$ cat config.mk
export PLATFORM = ihp-sg13g2
export DESIGN_NAME = time_set_ctrl
export DESIGN_NICKNAME = d
export VERILOG_FILES = /design/src/rtl/time_set_ctrl.sv
export SDC_FILE = /design/constraint.sdc
export NUM_CORES = 1
export LEC_CHECK = 0
export BUFFER_PORTS_ARGS = -buffer_cell sg13g2_buf_4
export CAP_MARGIN = 20
export CORE_AREA = 30 30 187 190
export DETAILED_ROUTE_END_ITERATION = 10
export DIE_AREA = 0 0 217 220
export GPL_TIMING_DRIVEN = 0
export PLACE_DENSITY = 0.65
export SYNTH_ARGS = -nofsm -noshare
export SYNTH_HDL_FRONTEND = slang
export SYNTH_SLANG_ARGS = --single-unit
$ cat constraint.sdc
create_clock -name clk -period 3.38 [get_ports clk]
set_input_delay 0.676 -clock clk [delete_from_list [all_inputs] [get_ports clk]]
set_output_delay 0.676 -clock clk [all_outputs]
set_load 0.01 [all_outputs]
$ cat src/rtl/time_set_ctrl.sv
// time_set_ctrl: push-button time-setting front end for the 12-hour clock.
// Debounces btn_mode/btn_up/btn_down, runs the RUN -> SET_HR -> SET_MIN ->
// COMMIT edit FSM, and returns the edited BCD time with load/hold/blank.
// Optional feature macro: AUTO_REPEAT_EN (held up/down auto-repeats steps).
module time_set_ctrl #(
    parameter int DEBOUNCE_CYCLES = 1000000,
    parameter int BLINK_CYCLES    = 25000000,
    parameter int REPEAT_DELAY    = 50000000,
    parameter int REPEAT_RATE     = 20000000
) (
    input  logic       clk,
    input  logic       rst,
    input  logic       btn_mode,
    input  logic       btn_up,
    input  logic       btn_down,
    input  logic [3:0] cur_bcd0,
    input  logic [3:0] cur_bcd1,
    input  logic [3:0] cur_bcd2,
    input  logic [3:0] cur_bcd3,
    output logic [3:0] set_bcd0,
    output logic [3:0] set_bcd1,
    output logic [3:0] set_bcd2,
    output logic [3:0] set_bcd3,
    output logic       load,
    output logic       hold,
    output logic [3:0] blank,
    output logic [1:0] mode
);

    localparam int DB_W = (DEBOUNCE_CYCLES > 1) ? $clog2(DEBOUNCE_CYCLES) : 1;
    localparam int BL_W = (BLINK_CYCLES > 1) ? $clog2(BLINK_CYCLES) : 1;

    typedef enum logic [1:0] {
        RUN     = 2'd0,
        SET_HR  = 2'd1,
        SET_MIN = 2'd2,
        COMMIT  = 2'd3
    } state_t;

    state_t state;

    // Button index: 0 = mode, 1 = up, 2 = down
    logic [2:0]      raw;
    logic [2:0]      sync1;
    logic [2:0]      sync2;
    logic [2:0]      deb;
    logic [2:0]      deb_q;
    logic [2:0]      press;
    logic [DB_W-1:0] db_cnt [3];

    // Edit registers: hr tens, hr ones, min tens, min ones
    logic [3:0] e_h1, e_h0, e_m1, e_m0;

    logic [BL_W-1:0] bl_cnt;
    logic            phase;

    logic rep_up;
    logic rep_dn;
    logic step_up;
    logic step_dn;
    logic editing;

    logic       hr_ok, min_ok;
    logic [3:0] cap_h1, cap_h0, cap_m1, cap_m0;
    logic [3:0] hu_h1, hu_h0, hd_h1, hd_h0;
    logic [3:0] mu_m1, mu_m0, md_m1, md_m0;

    assign raw   = {btn_down, btn_up, btn_mode};
    assign press = deb & ~deb_q;

    // Two-flop synchronizer plus stability counter per button
    always_ff @(posedge clk) begin
        if (rst) begin
            sync1 <= '0;
            sync2 <= '0;
            deb   <= '0;
            deb_q <= '0;
            for (int unsigned i = 0; i < 3; i++) db_cnt[i] <= '0;
        end else begin
            sync1 <= raw;
            sync2 <= sync1;
            deb_q <= deb;
            for (int unsigned i = 0; i < 3; i++) begin
                if (sync2[i] == deb[i]) begin
                    db_cnt[i] <= '0;
                end else if (db_cnt[i] == DB_W'(DEBOUNCE_CYCLES - 1)) begin
                    db_cnt[i] <= '0;
                    deb[i]    <= sync2[i];
                end else begin
                    db_cnt[i] <= db_cnt[i] + 1'b1;
                end
            end
        end
    end

    assign editing = (state == SET_HR) || (state == SET_MIN);

`ifdef AUTO_REPEAT_EN
    localparam int RP_MAX = (REPEAT_DELAY > REPEAT_RATE) ? REPEAT_DELAY : REPEAT_RATE;
    localparam int RP_W   = (RP_MAX > 1) ? $clog2(RP_MAX) : 1;

    logic [RP_W-1:0] rep_cnt;
    logic            rep_armed;
    logic            rep_held;
    logic            rep_fire;
    logic [RP_W-1:0] rep_limit;

    // Exactly one of up/down held while editing; a mode press ends the hold window
    assign rep_held  = editing && (deb[1] ^ deb[2]) && !press[0];
    assign rep_limit = rep_armed ? RP_W'(REPEAT_RATE - 1) : RP_W'(REPEAT_DELAY - 1);
    assign rep_fire  = rep_held && (rep_cnt == rep_limit);
    assign rep_up    = rep_fire & deb[1];
    assign rep_dn    = rep_fire & deb[2];

    // Auto-repeat timer: first step after REPEAT_DELAY, then every REPEAT_RATE
    always_ff @(posedge clk) begin
        if (rst || !rep_held) begin
            rep_cnt   <= '0;
            rep_armed <= 1'b0;
        end else if (rep_fire) begin
            rep_cnt   <= '0;
            rep_armed <= 1'b1;
        end else begin
            rep_cnt <= rep_cnt + 1'b1;
        end
    end
`else
    assign rep_up = 1'b0;
    assign rep_dn = 1'b0;

    // Repeat timing parameters only take effect with the feature built in
    if (REPEAT_DELAY < 1 || REPEAT_RATE < 1) begin : g_repeat_cfg_idle
    end
`endif

    // Step request decode: mode press wins, simultaneous up+down cancels
    always_comb begin
        step_up = 1'b0;
        step_dn = 1'b0;
        if (editing && !press[0]) begin
            if (press[1] && !press[2]) step_up = 1'b1;
            if (press[2] && !press[1]) step_dn = 1'b1;
            if (rep_up) step_up = 1'b1;
            if (rep_dn) step_dn = 1'b1;
        end
    end

    // Captured-time sanitising and next-digit arithmetic for both fields
    always_comb begin
        hr_ok  = ((cur_bcd3 == 4'd0) && (cur_bcd2 >= 4'd1) && (cur_bcd2 <= 4'd9)) ||
                 ((cur_bcd3 == 4'd1) && (cur_bcd2 <= 4'd2));
        min_ok = (cur_bcd1 <= 4'd5) && (cur_bcd0 <= 4'd9);
        cap_h1 = hr_ok  ? cur_bcd3 : 4'd1;
        cap_h0 = hr_ok  ? cur_bcd2 : 4'd2;
        cap_m1 = min_ok ? cur_bcd1 : 4'd0;
        cap_m0 = min_ok ? cur_bcd0 : 4'd0;

        hu_h1 = e_h1;
        hu_h0 = e_h0 + 4'd1;
        if (e_h1 == 4'd1 && e_h0 == 4'd2) begin
            hu_h1 = 4'd0;
            hu_h0 = 4'd1;
        end else if (e_h0 == 4'd9) begin
            hu_h1 = 4'd1;
            hu_h0 = 4'd0;
        end

        hd_h1 = e_h1;
        hd_h0 = e_h0 - 4'd1;
        if (e_h1 == 4'd0 && e_h0 == 4'd1) begin
            hd_h1 = 4'd1;
            hd_h0 = 4'd2;
        end else if (e_h0 == 4'd0) begin
            hd_h1 = 4'd0;
            hd_h0 = 4'd9;
        end

        mu_m1 = e_m1;
        mu_m0 = e_m0 + 4'd1;
        if (e_m0 == 4'd9) begin
            mu_m0 = 4'd0;
            mu_m1 = (e_m1 == 4'd5) ? 4'd0 : e_m1 + 4'd1;
        end

        md_m1 = e_m1;
        md_m0 = e_m0 - 4'd1;
        if (e_m0 == 4'd0) begin
            md_m0 = 4'd9;
            md_m1 = (e_m1 == 4'd0) ? 4'd5 : e_m1 - 4'd1;
        end
    end

    // Edit FSM with registered load/hold, edit registers and blink timer
    always_ff @(posedge clk) begin
        if (rst) begin
            state  <= RUN;
            load   <= 1'b0;
            hold   <= 1'b0;
            e_h1   <= 4'd1;
            e_h0   <= 4'd2;
            e_m1   <= 4'd0;
            e_m0   <= 4'd0;
            bl_cnt <= '0;
            phase  <= 1'b0;
        end else begin
            case (state)
                RUN: begin
                    load   <= 1'b0;
                    bl_cnt <= '0;
                    phase  <= 1'b0;
                    if (press[0]) begin
                        state <= SET_HR;
                        hold  <= 1'b1;
                        e_h1  <= cap_h1;
                        e_h0  <= cap_h0;
                        e_m1  <= cap_m1;
                        e_m0  <= cap_m0;
                    end
                end
                SET_HR, SET_MIN: begin
                    if (press[0]) begin
                        state  <= (state == SET_HR) ? SET_MIN : COMMIT;
                        load   <= (state == SET_MIN);
                        bl_cnt <= '0;
                        phase  <= 1'b0;
                    end else if (step_up || step_dn) begin
                        bl_cnt <= '0;
                        phase  <= 1'b0;
                        if (state == SET_HR) begin
                            e_h1 <= step_up ? hu_h1 : hd_h1;
                            e_h0 <= step_up ? hu_h0 : hd_h0;
                        end else begin
                            e_m1 <= step_up ? mu_m1 : md_m1;
                            e_m0 <= step_up ? mu_m0 : md_m0;
                        end
                    end else if (bl_cnt == BL_W'(BLINK_CYCLES - 1)) begin
                        bl_cnt <= '0;
                        phase  <= ~phase;
                    end else begin
                        bl_cnt <= bl_cnt + 1'b1;
                    end
                end
                COMMIT: begin
                    state  <= RUN;
                    load   <= 1'b0;
                    hold   <= 1'b0;
                    bl_cnt <= '0;
                    phase  <= 1'b0;
                end
                default: begin
                    state <= RUN;
                    load  <= 1'b0;
                    hold  <= 1'b0;
                end
            endcase
        end
    end

    // Blank mask: darken the field being edited during the blink-off phase
    always_comb begin
        blank = 4'b0000;
        if (state == SET_HR)  blank = {phase, phase, 2'b00};
        if (state == SET_MIN) blank = {2'b00, phase, phase};
    end

    assign mode     = state;
    assign set_bcd0 = e_m0;
    assign set_bcd1 = e_m1;
    assign set_bcd2 = e_h0;
    assign set_bcd3 = e_h1;

endmodule
==> flow_metrics.py <==
metrics = {
    "outcome": {
        "status": "finished, violations left",
        "violations": "fanout limit",
    },
    "drt": {
        "viasPerCell": 5.42,
        "postRouteAntennaNets": 0,
        "drc": 0,
        "drt_pre_antenna_iters": 4,
        "dr.first_iter.drc_count": 229,
        "vias": 5141,
        "drt_wl_total_mm": 19.7,
        "wl_per_cell_um": 20.7,
    },
    "global_routing": {
        "grt_pass1_wl_mm": 32.3,
        "grt_max_degree": 17,
        "overflow": 0,
        "grt_pass1_vias": 5273,
        "grt_use_total_pct": 5.63,
        "antenna_found_initial": 0,
    },
    "placement": {
        "port_buffers": 39,
        "gp_congestion": 0.534,
        "hpwl_mm": 14.6,
    },
    "sta": {
        "clock_skew_ps": 14.9,
        "setup_violations": 0,
        "rsz0062_at_grt": "no",
        "hold_ws_ps": 270,
        "fmax_mhz": 508,
        "fin_setup_tns_ps": 0,
        "slew_headroom_pct": 88.3,
        "fin_crit_sh_pct": 58.3,
        "drv_fanout": 1,
        "hold_viol_final": 0,
        "post-route-min-period_ps": 1970,
        "drv_slew": 0,
        "worst_pin_slew_ps": 294,
    },
    "floorplanning": {
        "die_h_um": 220,
        "rows": 42,
        "dieArea_um2": 47700,
        "taps": 0,
        "coreArea_um2": 24800,
        "start_util_pct": 45.6,
        "die_w_um": 217,
        "pin_count": 45,
    },
    "clock_tree": {
        "cts.clk_slew.worst_paths_ps": 20,
        "cts.path.max_buffers": 3,
        "cts.repair.resized": 0,
        "htreeDepth": 5,
        "post-cts-setup-buffer-count": 0,
        "clk_latency_ps": 370,
        "numCtsBuffers": 49,
        "cts_tree": "built",
        "hold_buffers": 0,
        "ctsRootBufferMaster": "buf_8",
        "clkSinkCount": 115,
    },
    "synth": {
        "synth-simple-area-share_pct": 26.1,
        "synth_area_um2": 11300,
        "synth_comb_area_leader": "simple AND/OR/NAND/NOR gates",
        "synth_xor_area_share_pct": 11.5,
        "syn_avg_cell_area_um2": 16.1,
        "synth_compound_area_share_pct": 6.72,
        "netlist_instances": 706,
        "yosysWarnings": 1,
        "synth_mux_area_share_pct": 0.640,
        "synth_seq_area_share_pct": 49.7,
        "ys_types": 34,
        "synth-seq-cells": 115,
    },
    "worst_setup_path": {
        "cp_common_cell": "buf_1",
        "path_max_fanout": 8,
        "cp-end-kind": "primary output",
        "rrSetupSlack_ps": 1460,
        "cpMaxStageDelayCell": "dfrbpq_1",
        "cp.arrival_ps": 1290,
        "required_ps": 2700,
        "crit_type": "flip-flop to primary output",
        "cp_slowest_stage_delay_ps": 180,
        "cp_cell_sequence": "buf_1 -> buf_1 -> nor2b_1 -> and2_1 -> buf_1 -> buf_4",
        "start_kind": "flip-flop",
    },
    "layout": {
        "syn2layout_area_growth_pct": 28.0,
        "diodes": 0,
        "drive_gt1_share_pct": 11.4,
        "nets": 959,
    },
    "power": {
        "powerDensity_nw_per_um2": 267,
        "leakage_nw": 735,
        "peakVddDrop_v": 0.0117,
        "finalPower_w": 0.00388,
    },
    "job": {
        "drv_cap": 0,
    },
    "min_path": {
        "hold_path_class": "flip-flop to flip-flop",
    },
}
[synthesized netlist by cell type (all sizes together)]
library cell,instances,area share [%]
nor4,23,2.4
a21oi,26,2.1
o21ai,31,2.5
nor2,116,7.4
nand2,38,2.4
nor3,25,2.2
tielo,1,0.064
inv,38,1.8
nand3,40,3.2
buf,45,3.3
a221oi,7,0.90
mux2,4,0.64
or2,4,0.32
nand4,26,2.5
tiehi,1,0.064
and2,16,1.3
or4,2,0.26
nand2b,15,1.2
or3,2,0.22
xor2,34,4.4
and4,3,0.38
and3,3,0.34
dfrbpq,115,50
xnor2,56,7.2
nand3b,3,0.34
nor2b,20,1.6
a22oi,5,0.48
a21o,7,0.78
[placed cells by master, fill, tap and decap left out, drive strengths merged]
cell type | synthesis | final
a21o | 7 | 7
a21oi | 26 | 26
a221oi | 7 | 7
a22oi | 5 | 5
and2 | 16 | 16
and3 | 3 | 3
and4 | 3 | 3
buf | 45 | 159
dfrbpq | 115 | 115
inv | 38 | 51
mux2 | 4 | 4
nand2 | 38 | 38
nand2b | 15 | 15
nand3 | 40 | 40
nand3b | 3 | 3
nand4 | 26 | 26
nor2 | 116 | 116
nor2b | 20 | 20
nor3 | 25 | 25
nor4 | 23 | 23
o21ai | 31 | 31
or2 | 4 | 4
or3 | 2 | 2
or4 | 2 | 2
tiehi | 1 | 115
tielo | 1 | 3
xnor2 | 56 | 56
xor2 | 34 | 34
[metal layers]
layer | part of all wire, % | global-route usage (%) | wire length, µm | vias up
Metal5 | 0.16 | 0 | 31 | -
Metal4 | 2.2 | 0.0734 | 439 | 2
Metal3 | 43 | 8.88 | 8420 | 94
Metal2 | 55 | 14.2 | 10800 | 2237
Metal1 | - | - | - | 2808
[cell type report]
class | instances | area [µm²]
repair buffers | 65 | 755
clock inverters | 13 | 70.8
tie cells | 118 | 856
fillers | 1297 | 10300
multi-input cells | 506 | 5100
clock buffers | 49 | 1500
flip-flops and latches | 115 | 5630
plain buffers | 45 | 377
inverters | 38 | 207
[power by group]
| group | switching, W | internal, W |
|---|---|---|
| Combinational | 0.0000344 | 0.0000219 |
| Clock | 0.000559 | 0.00141 |
| Sequential | 0.00000231 | 0.00185 |
[sequential cells by signal, indices dropped and copies added (netlist names)]
register and cells:
deb 3, set_bcd2 4, sync1 3, mode 2, set_bcd0 4, set_bcd1 4, load 1, set_bcd3 1
bl_cnt 25, hold 1, deb_q 3, sync2 3, phase 1, db_cnt 60
[worst paths after layout]
path / startpoint / to / cells after the start
hold / removal: sync1[1] / sync2[1] / 1
hold reg to reg: sync1[1] / sync2[1] / 1
setup reg to reg: deb[0] / set_bcd1[1] / 12
setup / recovery: mode[0] / blank[1] / 6
[through the flow]
| step | std cells | utilization, % | area, µm² | setup slack, ps |
|---|---|---|---|---|
| floorplan | 822 | - | 12200 | 1900 |
| global placement | 861 | 51.3 | 12700 | 1720 |
| detailed placement | 887 | 52.1 | 12900 | 1390 |
| CTS | 949 | 58.4 | 14500 | 1380 |
| global route | 949 | 58.4 | 14500 | 1290 |
| finish | 949 | 58.4 | 14500 | 1410 |
[critical path: cells and delay by family (launching register included)]
kind,cells,cell delay (ps)
buffers and inverters,4,410
and+or+nand+nor,2,330
DFF,1,180
[cell families (layout without fill, tap and decap cells)]
| kind of cell | after synthesis | after routing |
|---|---|---|
| AO/OA/AOI/OAI | 76 | 76 |
| flip-flops | 115 | 115 |
| buffers and inverters | 83 | 210 |
| AND/OR/NAND/NOR | 336 | 336 |
| multiplexers | 4 | 4 |
| other | 2 | 118 |
| XOR/XNOR | 90 | 90 |
No activity file was read; power rests on OpenSTA's default activity.
